--- config.mk ---
export PLATFORM = asap7
export DESIGN_NAME = prog_loader
export DESIGN_NICKNAME = d
export VERILOG_FILES = /design/src/rtl/prog_loader_pkg.sv /design/src/rtl/ld_sum8.sv /design/src/rtl/prog_loader.sv
export SDC_FILE = /design/constraint.sdc
export NUM_CORES = 1
export LEC_CHECK = 0
export CORE_MARGIN = 1
export CORE_UTILIZATION = 40
export CORNER = WC
export DETAILED_ROUTE_END_ITERATION = 7
export DONT_BUFFER_PORTS = 1
export PLACE_DENSITY_LB_ADDON = 0.25
export SYNTH_ARGS = -nofsm -noshare
export SYNTH_HDL_FRONTEND = slang
export SYNTH_HIERARCHICAL = 1
export SYNTH_MINIMUM_KEEP_SIZE = 0
export SYNTH_SLANG_ARGS = --single-unit
--- constraint.sdc ---
# times in ps, capacitances in fF
create_clock -name clk -period 650 [get_ports clk]
set_input_delay 162.5 -clock clk [delete_from_list [all_inputs] [get_ports clk]]
set_output_delay 162.5 -clock clk [all_outputs]
set_load 10 [all_outputs]
--- src/rtl/prog_loader_pkg.sv ---
// prog_loader_pkg: shared sizes, loader FSM states and CPU opcode constants.
// Used by: prog_loader, ld_sum8 and the testbench for building programs.
package prog_loader_pkg;
    localparam int ADDR_W = 4;
    localparam int DATA_W = 8;
    localparam int DEPTH  = 16;

    typedef enum logic [2:0] {IDLE, LOAD, VERIFY, RELEASE, RUN, ERROR} state_e;

    localparam logic [3:0] op_nop = 4'h0;
    localparam logic [3:0] op_lda = 4'h1;
    localparam logic [3:0] op_add = 4'h2;
    localparam logic [3:0] op_sub = 4'h3;
    localparam logic [3:0] op_sta = 4'h4;
    localparam logic [3:0] op_ldi = 4'h5;
    localparam logic [3:0] op_jmp = 4'h6;
    localparam logic [3:0] op_jc  = 4'h7;
    localparam logic [3:0] op_jz  = 4'h8;
    localparam logic [3:0] op_out = 4'he;
    localparam logic [3:0] op_hlt = 4'hf;

    function automatic logic [4:0] sat_len(input logic [4:0] l);
        return (l > 5'(DEPTH)) ? 5'(DEPTH) : l;
    endfunction
endpackage

--- src/rtl/ld_sum8.sv ---
// ld_sum8: 8-bit modulo-256 accumulator with synchronous clear and enable.
// Ports: clk, clr (sync reset), clear_i (restart sum), en_i (add data_i),
//        sum_o (current sum), nxt_o (sum_o + data_i, combinational).
module ld_sum8
    import prog_loader_pkg::*;
(
    input  logic              clk,
    input  logic              clr,
    input  logic              clear_i,
    input  logic              en_i,
    input  logic [DATA_W-1:0] data_i,
    output logic [DATA_W-1:0] sum_o,
    output logic [DATA_W-1:0] nxt_o
);
    logic [DATA_W-1:0] sum_q, sum_d;

    assign nxt_o = sum_q + data_i;
    assign sum_o = sum_q;

    always_comb sum_d = clear_i ? '0 : en_i ? nxt_o : sum_q;

    always_ff @(posedge clk) begin
        if (clr) sum_q <= '0;
        else     sum_q <= sum_d;
    end
endmodule

--- src/rtl/prog_loader.sv ---
// prog_loader: streams a program into RAM, verifies it by checksum, then releases the CPU.
// Ports: clk/clr (sync reset); ld_start/ld_len/ld_valid/ld_data/ld_ready byte source;
//        cpu_addr/cpu_we/cpu_wdata CPU RAM port; ram_addr/ram_we/ram_wdata/ram_rdata RAM;
//        cpu_hold/cpu_clr CPU control; busy/err status.
module prog_loader
    import prog_loader_pkg::*;
(
    input  logic              clk,
    input  logic              clr,
    input  logic              ld_start,
    input  logic [4:0]        ld_len,
    input  logic              ld_valid,
    input  logic [DATA_W-1:0] ld_data,
    output logic              ld_ready,
    input  logic [ADDR_W-1:0] cpu_addr,
    input  logic              cpu_we,
    input  logic [DATA_W-1:0] cpu_wdata,
    output logic [ADDR_W-1:0] ram_addr,
    output logic              ram_we,
    output logic [DATA_W-1:0] ram_wdata,
    input  logic [DATA_W-1:0] ram_rdata,
    output logic              cpu_hold,
    output logic              cpu_clr,
    output logic              busy,
    output logic              err
);
    state_e            state_q, state_d;
    logic [4:0]        len_q, len_d, cnt_q, cnt_d;
    logic [ADDR_W-1:0] ptr_q, ptr_d, waddr_q, waddr_d;
    logic [DATA_W-1:0] wdata_q, wdata_d;
    logic              wr_q, wr_d, err_q, err_d;
    logic [DATA_W-1:0] sum_w, sum_r, sum_w_nxt, sum_r_nxt;
    logic              start, acc, run, last_v;

    assign start    = ld_start && (state_q == IDLE || state_q == RUN || state_q == ERROR);
    assign ld_ready = (state_q == LOAD) && (cnt_q != len_q);
    assign acc      = ld_valid && ld_ready;
    assign run      = (state_q == RUN);
    // Final verify read: the checksum decision uses the sum including this read.
    assign last_v   = (state_q == VERIFY) && ({1'b0, ptr_q} == len_q - 5'd1);

    ld_sum8 u_sum_w (
        .clk(clk), .clr(clr), .clear_i(start), .en_i(acc),
        .data_i(ld_data), .sum_o(sum_w), .nxt_o(sum_w_nxt)
    );

    ld_sum8 u_sum_r (
        .clk(clk), .clr(clr), .clear_i(start), .en_i(state_q == VERIFY),
        .data_i(ram_rdata), .sum_o(sum_r), .nxt_o(sum_r_nxt)
    );

    always_comb begin
        state_d = state_q;
        len_d   = len_q;
        cnt_d   = cnt_q;
        ptr_d   = ptr_q;
        err_d   = err_q;
        wr_d    = acc;
        waddr_d = acc ? ptr_q : waddr_q;
        wdata_d = acc ? ld_data : wdata_q;
        case (state_q)
            LOAD: begin
                ptr_d = acc ? ptr_q + 1'b1 : ptr_q;
                cnt_d = acc ? cnt_q + 1'b1 : cnt_q;
                // cnt == len only in the cycle of the final write, so VERIFY starts after it.
                if (cnt_q == len_q) begin
                    state_d = VERIFY;
                    ptr_d   = '0;
                end
            end
            VERIFY: begin
                ptr_d = ptr_q + 1'b1;
                if (last_v) begin
                    state_d = (sum_r_nxt == sum_w) ? RELEASE : ERROR;
                    err_d   = (sum_r_nxt != sum_w);
                end
            end
            RELEASE: state_d = RUN;
            default: ;
        endcase
        if (start) begin
            len_d   = sat_len(ld_len);
            cnt_d   = '0;
            ptr_d   = '0;
            err_d   = 1'b0;
            state_d = (sat_len(ld_len) == 5'd0) ? RELEASE : LOAD;
        end
    end

    always_ff @(posedge clk) begin
        if (clr) begin
            state_q <= IDLE;
            len_q   <= '0;
            cnt_q   <= '0;
            ptr_q   <= '0;
            err_q   <= 1'b0;
            wr_q    <= 1'b0;
            waddr_q <= '0;
            wdata_q <= '0;
        end else begin
            state_q <= state_d;
            len_q   <= len_d;
            cnt_q   <= cnt_d;
            ptr_q   <= ptr_d;
            err_q   <= err_d;
            wr_q    <= wr_d;
            waddr_q <= waddr_d;
            wdata_q <= wdata_d;
        end
    end

    // wr_q can only be set by an accept in LOAD, so outside RUN it is the sole write source.
    assign ram_addr  = run ? cpu_addr : (state_q == VERIFY) ? ptr_q : waddr_q;
    assign ram_we    = run ? cpu_we : wr_q;
    assign ram_wdata = run ? cpu_wdata : wdata_q;
    assign cpu_hold  = !run;
    assign cpu_clr   = (state_q == RELEASE);
    assign busy      = (state_q == LOAD) || (state_q == VERIFY) || (state_q == RELEASE);
    assign err       = err_q;
endmodule

; Word level (Yosys, flattened, before mapping)
; Index checks and enable logic that the tools add are counted.
[word_totals]
in_bits = 38
regBits = 47
output_inout_bits = 18
word_cells = 61
[op_classes]
mux = 14
order_cmp = 1
eq_ne = 13
n_reduce_logical = 18
add_sub_neg = 5
[ops]
columns = op, n
row1 = $add A8 B8 Y8, 2
row2 = $mux W4, 4
row3 = $mux W3, 4
row4 = $pmux W3 S3, 1
row5 = $eq A8 B8 Y1, 1
row6 = $mux W8, 1
row7 = $ne A8 B8 Y1, 1
row8 = $pmux W4 S2, 1
row9 = $eq A3 B2 Y1 const B, 2
row10 = $eq A3 B3 Y1 const B, 2
row11 = $ne A3 B2 Y1 const B, 2
row12 = $reduce_and A2 Y1, 3
row13 = $add A5 B1 Y5 const B, 1
row14 = $eq A4 B5 Y1, 1
row15 = $eq A5 B5 Y1, 1
row16 = $gt A5 B5 Y1 const B, 1
row17 = $logic_not A5 Y1, 1
row18 = $mux W5, 1
row19 = $ne A5 B5 Y1, 1
row20 = $sub A5 B1 Y5 const B, 1
row21 = $add A4 B1 Y4 const B, 1
row22 = $logic_and A1 B1 Y1, 4
row23 = $logic_or A1 B1 Y1, 4
row24 = $reduce_bool A4 Y1, 1
row25 = 9 further kinds, 9

; Depth between registers and ports, before layout
; Gate-level depths: netlist of the first run.
[depth]
depth_word = 6
mapped_depth = 13
mapped_depth_nobuf = 13

; Modules after synthesis
; The synthesis of the first run kept the hierarchy.
[by_module_without_submodules]
columns = module, area_per_inst_um2, instances, cells_each, seq_area_each_um2
row1 = prog_loader, 28.460, 1, 228, 9.040
row2 = ld_sum8, 11.197, 2, 95, 2.333

; Worst setup path before layout of the first run
; No wires, ideal clock.
[synth_timing]
path_kind = input-to-reg
start = in ram_rdata[1]
end = reg state_q[1]
path_buffers = 0
path_slack_ps = -49.5
arrival_ps = 669.6
required_ps = 620.1
cell_stages = 11
setup_time_ps = 29.9
path_cell_list = INVx1 OA211x2 OR4x1 AO32x1 XOR2x2 XNOR2x2 AND4x1 AND5x1 AO21x1 AND2x2 AO33x2
[synth_between]
elab_chain_len = 6
[synth_rtl]
columns = element, line
row1 = start: declaration, prog_loader.sv:21  ; input logic [DATA_W-1:0] ram_rdata,
row2 = $add A8 B8 Y8, ld_sum8.sv:17  ; assign nxt_o = sum_q + data_i;
row3 = via sum_r_nxt[7], prog_loader.sv:32  ; logic [DATA_W-1:0] sum_w, sum_r, sum_w_nxt, sum_r_nxt;
row4 = $eq A8 B8 Y1, prog_loader.sv:74  ; state_d = (sum_r_nxt == sum_w) ? RELEASE : ERROR;
row5 = $mux W3, prog_loader.sv:74
row6 = $mux W3, prog_loader.sv:73  ; if (last_v) begin
row7 = $pmux W3 S3, prog_loader.sv:61  ; case (state_q)
row8 = $mux W3, prog_loader.sv:81  ; if (start) begin
row9 = end signal: assignment, prog_loader.sv:101  ; state_q <= state_d;
row10 = end: declaration, prog_loader.sv:27  ; state_e state_q, state_d;
; The timed path passes the listed nets, and every way through them passes these cells. The select of a mux whose other input is x is not followed.
; A chain may end at the register's enable or synchronous reset.

; Worst setup path after layout of the first run
[layout_timing]
start = reg state_q[1]
end = out ram_addr[2]
[layout_between]
elab_chain_len = 3
word_cells_on_any_way = 4
[layout_rtl]
columns = element, line
row1 = $eq A3 B2 Y1, prog_loader.sv:113  ; assign ram_addr = run ? cpu_addr : (state_q == VERIFY) ? ptr_q : waddr_q;
row2 = $mux W4, prog_loader.sv:113
row3 = $mux W4 *, prog_loader.sv:113
row4 = end: declaration, prog_loader.sv:18  ; output logic [ADDR_W-1:0] ram_addr,
; Mark *: on every way between the ends. The rest lies on a longest branch, timed or not.

==> results of run 1 <==
[metal layers]
layer / global-route usage [%] / routed length (um) / up-vias
M4: 1.63 / 50 / 24
M6: 0 / 0 / 0
M3: 11.9 / 390 / 127
M7: 0 / 0 / -
M2: 14.7 / 406 / 1781
M1: - / - / 1353
M5: 2.16 / 38 / 0
[through the flow]
stage / TNS, ps / power [mW]
after floorplan: -28.3 / 0.262
after global placement: -21.5 / 0.280
after detailed placement: -25.9 / 0.280
after CTS: 0 / 0.318
after global routing: 0 / 0.328
final: 0 / 0.317
[power breakdown]
group	leakage [nW]	switching (mW)	internal, mW	total, mW
registers	121	0.0110	0.0873	0.0984
logic	530	0.0963	0.0819	0.179
clock network	14.4	0.0215	0.0183	0.0398
total	665	0.129	0.188	0.317
[worst max-delay path, stage by stage (launching register included)]
cell and delay, ps:
DFFHQNx1 113, OR3x1 83, INVx2 35, NAND2x1 17, OA211x2 57, AO21x1 38, BUFx6f 36
[final timing paths]
check        cells past startpoint  slack (ps)                      end                     startpoint
max                              6          24              ram_addr[2]        state_q[1]$_SDFFE_PP0P_
min                              1          66          wr_q$_SDFF_PP0_                            clr
max reg2reg                     11          32  state_q[1]$_SDFFE_PP0P_  u_sum_r/sum_o[2]$_SDFFE_PP0P_
min reg2reg                      2         105    cnt_q[3]$_SDFFE_PP0P_          cnt_q[2]$_SDFFE_PP0P_
[cell type report]
cell class | count | area, um^2
clock buffers | 8 | 0.860
fillers | 638 | 70.7
inverters | 52 | 2.55
multi-input cells | 275 | 31.2
flip-flops and latches | 47 | 13.7
well taps | 82 | 2.39
repair buffers | 26 | 2.27
[placed cells by master (no fill, tap or decap), types with 5 or more instances in the layout]
cell / count
MAJx2: 10
OA211x2: 33
XOR2x2: 15
AND2x2: 15
INVx2: 5
BUFx2: 22
NAND2x1: 44
OR4x1: 6
DFFHQNx1: 47
INVx1: 44
AND3x1: 16
BUFx4: 5
NAND3x1: 7
AO21x1: 18
NOR2x1: 20
XNOR2x2: 20
OR3x1: 13
BUFx6f: 5
OAI21x1: 6
OA21x2: 13
[flip-flops by register name, summed over array words and instances (netlist names)]
| signal | flops |
|---|---|
| state_q | 3 |
| err | 1 |
| waddr_q | 4 |
| u_sum_r/sum_o | 8 |
| wr_q | 1 |
| len_q | 5 |
| ptr_q | 4 |
| wdata_q | 8 |
| cnt_q | 5 |
| u_sum_w/sum_o | 8 |
==> metrics.cfg, run 1 <==
[power_and_ir_drop]
vdd_drop_max_mv=3.60
power.leakage_nw=665
cellPowerDensity_nw_per_um2=5980

[route]
via_per_inst=6.70
drt_iter0_drc=103
wirelength_um=886
ant_nets=0
vias=3285
drtPass1Iterations=3
drc=0
avgRoutedWirePerCell_um=1.81

[timing]
layout_min_cycle_time_ps=626
finalSetupViolCount=0
holdWs_ps=66.2
finalClockSkew_ps=5.87
min_period_over_period_pct=96.3
worst_pin_slew_ps=178
finalWorstSetupSlack_ps=23.7
max_freq_mhz=1600
slew_headroom_pct=44.5
rsz0062_at_grt=no
finalHoldViolCount=0
slew_violations=0

[logic_synthesis]
synth_warnings=34
netlist_area_um2=50.2
netlist_instances=412
synth.avg_cell_area_um2=0.122
synth_fp_nets=452

[cts]
clkLatencyLatePin_ps=84
h-tree-depth=2
cts_made_buffers=5
tritoncts=built
postCtsSetupBuffers=0
path_clk_slew_ps=40
cts_hold_buf=0
clk_path_buf_depth=2
cts_resized=0
clkSinkCount=47
root_buffer=BUFx4

[run]
maxCapViolations=0

[cells_and_area]
utilization_pct=42.8
final_area_um2=53.0
syn_to_final_growth_pct=5.52
layout.nets=447
final_cells=490
drive_gt1_share_pct=40.0
diodes=0

[setup_path]
cp.arrival_ps=464
crit_type=reg -> out
cp-start-kind=register
critPathMaxFanout=6
end_kind=output port
required_ps=488

[placement]
dpl.hpwl_um=707
placed_cells=482
dp_slack_ps=-19.3
gp_congestion=0.549
placed_area_um2=52.1
io_buffer_count=0

[die]
die_h_um=13.2
dieArea_um2=174
core_area_um2=124
die_x_um=13.2
start_util_pct=40.6
rows=41
pin_count=56

[global_routing]
first_global_vias=3144
grt_overflow_total=0
grt_pass1_wl_mm=1.45
grtUsageTotal_pct=6.22
grt_max_degree=23

[hold_path]
hold_path_class=in -> reg

[outcome]
status=completed

(Power assumes the default switching activity.)
==> run 2: changes to the inputs <==
--- a/config.mk
+++ b/config.mk
@@ -11,6 +11,7 @@
 export DETAILED_ROUTE_END_ITERATION = 7
 export DONT_BUFFER_PORTS = 1
 export PLACE_DENSITY_LB_ADDON = 0.25
+export SETUP_SLACK_MARGIN = 30.0
 export SYNTH_ARGS = -nofsm -noshare
 export SYNTH_HDL_FRONTEND = slang
 export SYNTH_HIERARCHICAL = 1
==> run 2 against run 1 <==
Final cell count grew 1.0%. Utilization grew 0.72 points. Largest power group unchanged. Sequential share of layout area shrank 0.43 points. Critical path type is now reg -> reg.
==> metrics.cfg, run 2 (synthesis results as in run 1) <==
[outcome]
status=completed

[timing]
slew_violations=0
finalSetupViolCount=0
finalClockSkew_ps=6.44
min_period_over_period_pct=94.6
worst_pin_slew_ps=171
finalWorstSetupSlack_ps=35.0
finalHoldViolCount=0
slew_headroom_pct=46.7
max_freq_mhz=1630
rsz0062_at_grt=yes
layout_min_cycle_time_ps=615

[placement]
io_buffer_count=0
placed_area_um2=52.0
dpl.hpwl_um=706
gp_congestion=0.555
dp_slack_ps=-25.1

[cells_and_area]
utilization_pct=43.5
final_area_um2=53.9
layout_common_cells=DFFHQNx1, NAND2x1, INVx1
drive_gt1_share_pct=43.3
diodes=0
final_common_cell=DFFHQNx1
layout.nets=452
syn_to_final_growth_pct=7.29

[die]
die_h_um=13.2
die_x_um=13.2
dieArea_um2=174
rows=41
pin_count=56
core_area_um2=124
start_util_pct=40.6

[cts]
clkLatencyLatePin_ps=86
h-tree-depth=2
cts_hold_buf=0
clk_path_buf_depth=2
tritoncts=built
path_clk_slew_ps=44
clkSinkCount=47
root_buffer=BUFx4
cts_made_buffers=5

[setup_path]
critPathMaxFanout=4
end_kind=register
required_ps=715
cp-start-kind=register
worst_r2r_endpoint=state_q[1]$_SDFFE_PP0P_
cp.arrival_ps=680
r2r_slack_ps=35
crit_type=reg -> reg
crit-reg2reg-launch=u_sum_r/sum_o[0]$_SDFFE_PP0P_
r2r_cells=12

[route]
wirelength_um=906
drtPass1Iterations=4
vias=3314
drt_iter0_drc=79
avgRoutedWirePerCell_um=1.83
via_per_inst=6.69
drc=0
ant_nets=0

[global_routing]
grtUsageTotal_pct=6.17
grt_max_degree=23
first_global_vias=3000
grt_overflow_total=0
grt_pass1_wl_mm=1.41

[run]
maxCapViolations=0

[hold_path]
hp-start=clr
hold_path_class=in -> reg
hold_end=wr_q$_SDFF_PP0_
worst_hold_path.num_cells=1

[power_and_ir_drop]
vdd_drop_max_mv=4.25
power.leakage_nw=690
seqPwrFrac_pct=29.5
switching_share_pct=39.4
internal_power_uw=200
cellPowerDensity_nw_per_um2=6140
p_clk_share_pct=15.1
switchingPower_uw=130
combPwrFrac_pct=55.4

run 2: cell types whose count changed in the layout (fill, tap and decap cells not counted), sizes merged:
cell / change
BUF: +5
run 2: worst max path at each step:
stage	startpoint	to	slack (ps)
detailed placement	ram_rdata[0]	state_q[1]$_SDFFE_PP0P_	-25
global route	u_sum_r/sum_o[0]$_SDFFE_PP0P_	state_q[1]$_SDFFE_PP0P_	17
finish	u_sum_r/sum_o[0]$_SDFFE_PP0P_	state_q[1]$_SDFFE_PP0P_	35
global placement	ram_rdata[0]	state_q[1]$_SDFFE_PP0P_	-24
CTS	u_sum_r/sum_o[2]$_SDFFE_PP0P_	state_q[1]$_SDFFE_PP0P_	31
floorplan	ram_rdata[1]	state_q[1]$_SDFFE_PP0P_	-28
run 2: what timing repair did:
| action | CTS | global route |
|---|---|---|
| resized for setup | 2 | 10 |
| setup endpoints to repair | 12 | 13 |
| setup buffers | 4 | 3 |
| pin swaps | 0 | 1 |
run 2: power groups by stage:
stage	logic, mW	clock network, mW	registers, mW
3_5_place_dp	0.178	0	0.102
4_1_cts	0.182	0.0504	0.0978
5_1_grt	0.191	0.0526	0.0986
3_3_place_gp	0.177	0	0.102
2_1_floorplan	0.160	0	0.102
6_report	0.183	0.0499	0.0977
run 2: through the flow:
| step | instances | hold WS [ps] | total power, mW | TNS (ps) |
|---|---|---|---|---|
| finish | 495 | 63.9 | 0.331 | 0 |
| floorplan | 412 | 102 | 0.262 | -28.3 |
| CTS | 492 | 62.1 | 0.330 | 0 |
| global placement | 480 | 104 | 0.279 | -35.2 |
| global route | 495 | 57.7 | 0.342 | 0 |
| detailed placement | 480 | 107 | 0.280 | -37.3 |
run 2: per-layer routing:
layer / track usage, % / share of wire [%] / vias to the layer above / wire length [um]
M7: 0 / 0 / - / 0
M6: 0 / 0 / 0 / 0
M5: 2.46 / 4.6 / 0 / 42
M4: 1.88 / 7.2 / 31 / 65
M3: 11.4 / 44 / 141 / 395
M2: 14.6 / 44 / 1778 / 403
M1: - / - / 1364 / -
run 2: critical path, cell delays in order, from the launching register on:
cell      delay [ps]
DFFHQNx1          92
BUFx3             37
OA222x2           46
OR4x1             67
BUFx6f            35
AND3x1            28
OR3x1             45
AND2x2            32
XNOR2x2           42
AND5x1            64
AO21x1            35
AND2x2            29
AO33x2            40
run 2: cell type report:
class                   count  area, um^2
fillers                   632        69.9
multi-input cells         275        31.4
flip-flops and latches     47        13.7
repair buffers             31        2.68
inverters                  52        2.57
well taps                  82        2.39
clock buffers               8        1.18
==> run 3: changes to the inputs <==
==> constraint.sdc (replaced) <==
# times in ps, capacitances in fF
create_clock -name clk -period 650 [get_ports clk]
set_input_delay 65 -clock clk [delete_from_list [all_inputs] [get_ports clk]]
set_output_delay 65 -clock clk [all_outputs]
set_load 10 [all_outputs]
==> run 3 against run 2 <==
Sequential power is 2% higher. Die area stayed put. Clock skew fell by 0.50 ps. Count of clock-buffer cells in the layout fell by 1. Fmax increased by 1.4%. Via count is 1.1% higher. Global-route usage up 0.29 points. Critical path depth fell by 1. Utilization fell by 0.45 points. Non-clock buffer count rose by 2. Power fell by 4.0%. Critical path type unchanged.
==> metrics.cfg, run 3 (synthesis results as in run 1) <==
[outcome]
status=completed

[cells_and_area]
diodes=0
nFillCells=613
layout.nets=454
final_area_um2=53.3
drive_gt1_share_pct=40.7
layout_common_cells=DFFHQNx1, INVx1, NAND2x1
final_common_cell=DFFHQNx1
syn_to_final_growth_pct=6.18
utilization_pct=43.1

[timing]
layout_min_cycle_time_ps=607
max_freq_mhz=1650
finalHoldViolCount=0
finalClockSkew_ps=5.94
slew_violations=0
finalWorstSetupSlack_ps=43.2
finalSetupViolCount=0
rsz0062_at_grt=yes
min_period_over_period_pct=93.3
holdWs_ps=8.14
tns_ps=0
worst_pin_slew_ps=194
slew_headroom_pct=39.5

[die]
start_util_pct=40.6
die_h_um=13.2
core_area_um2=124
rows=41
pin_count=56
dieArea_um2=174
die_x_um=13.2

[run]
maxCapViolations=0

[placement]
dpl.hpwl_um=705
placed_area_um2=51.0
dp_slack_ps=18.1
io_buffer_count=0
gp_congestion=0.568

[route]
dr_wl_m4_um=80
wirelength_um=913
wl_m2_um=403
drt_iter0_drc=58
vias=3350
via_per_inst=6.74
drc=0
top_layer_used=M5
ant_nets=0
dr_wl_m3_um=391
drtPass1Iterations=4
avgRoutedWirePerCell_um=1.84

[setup_path]
required_ps=714
end_kind=register
crit_path_cell_trace=BUFx3 > OA222x2 > OR4x1 > AO32x1 > XOR2x2 > XNOR2x2 > AND4x1 > AND5x1 > AO21x1 > AND2x2 > AO33x2
cp.arrival_ps=671
cpPeakStageDelay_ps=88
cp_slowest_cell=DFFHQNx1
crit_type=reg -> reg
critPathMaxFanout=4
cp-start-kind=register
cp_top_family=simple AND/OR/NAND/NOR gates
path_buf_inv=1

[global_routing]
grt_overflow_total=0
grt_max_degree=23
first_global_vias=3130
grtUsageTotal_pct=6.46
grt_pass1_wl_mm=1.47

[hold_path]
hold_path_class=in -> reg

[power_and_ir_drop]
seqPwrFrac_pct=31.3
internal_power_uw=188
p_clk_share_pct=12.8
combPwrFrac_pct=55.9
cellPowerDensity_nw_per_um2=5960
switching_share_pct=40.7
power.leakage_nw=668
vdd_drop_max_mv=3.42
switchingPower_uw=129

[cts]
cts_made_buffers=5
root_buffer=BUFx4
clkLatencyLatePin_ps=84
clk_path_buf_depth=2
h-tree-depth=2
clkSinkCount=47
tritoncts=built
path_clk_slew_ps=41

==> run 3: worst reg2reg max path, delay by kind of cell, from the launching register on <==
| family | cells | stage delay, ps |
|---|---|---|
| AOI/OAI and AO/OA | 4 | 177 |
| xor gates and xnor gates | 2 | 87 |
| buffers and inverters | 1 | 36 |
| DFF | 1 | 88 |
| and+or+nand+nor | 4 | 199 |
==> run 3: metal layers <==
layer | GRT usage (%) | vias to the layer above
M7 | 0 | -
M2 | 15.7 | 1802
M4 | 2.53 | 25
M1 | - | 1369
M3 | 11.4 | 154
M6 | 0 | 0
M5 | 2.20 | 0
==> run 3: path summary, 6_finish.rpt <==
path,startpoint,endpoint,slack [ps],cells past startpoint
setup / recovery,u_sum_r/sum_o[0]$_SDFFE_PP0P_,state_q[1]$_SDFFE_PP0P_,43,11
hold reg to reg,cnt_q[2]$_SDFFE_PP0P_,cnt_q[3]$_SDFFE_PP0P_,104,2
setup reg to reg,u_sum_r/sum_o[0]$_SDFFE_PP0P_,state_q[1]$_SDFFE_PP0P_,43,11
hold / removal,ld_len[3],len_q[3]$_SDFFE_PP0P_,8,2
==> run 3: cell type report <==
class	count	area, um^2	area share (%)
Multi-Input combinational cell	275	31.2	58.5
Sequential cell	47	13.7	25.7
Timing Repair Buffer	33	2.73	5.11
Inverter	52	2.39	4.48
Tap cell	82	2.39	4.48
Clock buffer	7	0.831	1.56
Clock inverter	1	0.0729	0.137
==> run 3: stage by stage <==
stage | total power, mW | cells
floorplan | 0.262 | 412
global placement | 0.276 | 470
detailed placement | 0.276 | 470
CTS | 0.320 | 497
global route | 0.329 | 497
finish | 0.318 | 497
==> run 3: power groups by stage <==
| stage | registers, mW | clock network, mW | logic [mW] |
|---|---|---|---|
| 6_report | 0.0996 | 0.0407 | 0.177 |
| 3_3_place_gp | 0.103 | 0 | 0.172 |
| 4_1_cts | 0.0996 | 0.0421 | 0.178 |
| 2_1_floorplan | 0.102 | 0 | 0.160 |
| 3_5_place_dp | 0.103 | 0 | 0.173 |
| 5_1_grt | 0.101 | 0.0437 | 0.185 |
==> run 3: timing repair <==
item,in CTS,in global routing
resized for setup,1,0
pin swaps,3,5
setup buffers,8,0
endpoints found under the hold margin,11,0
hold buffers,11,0
setup endpoints to repair,1,2
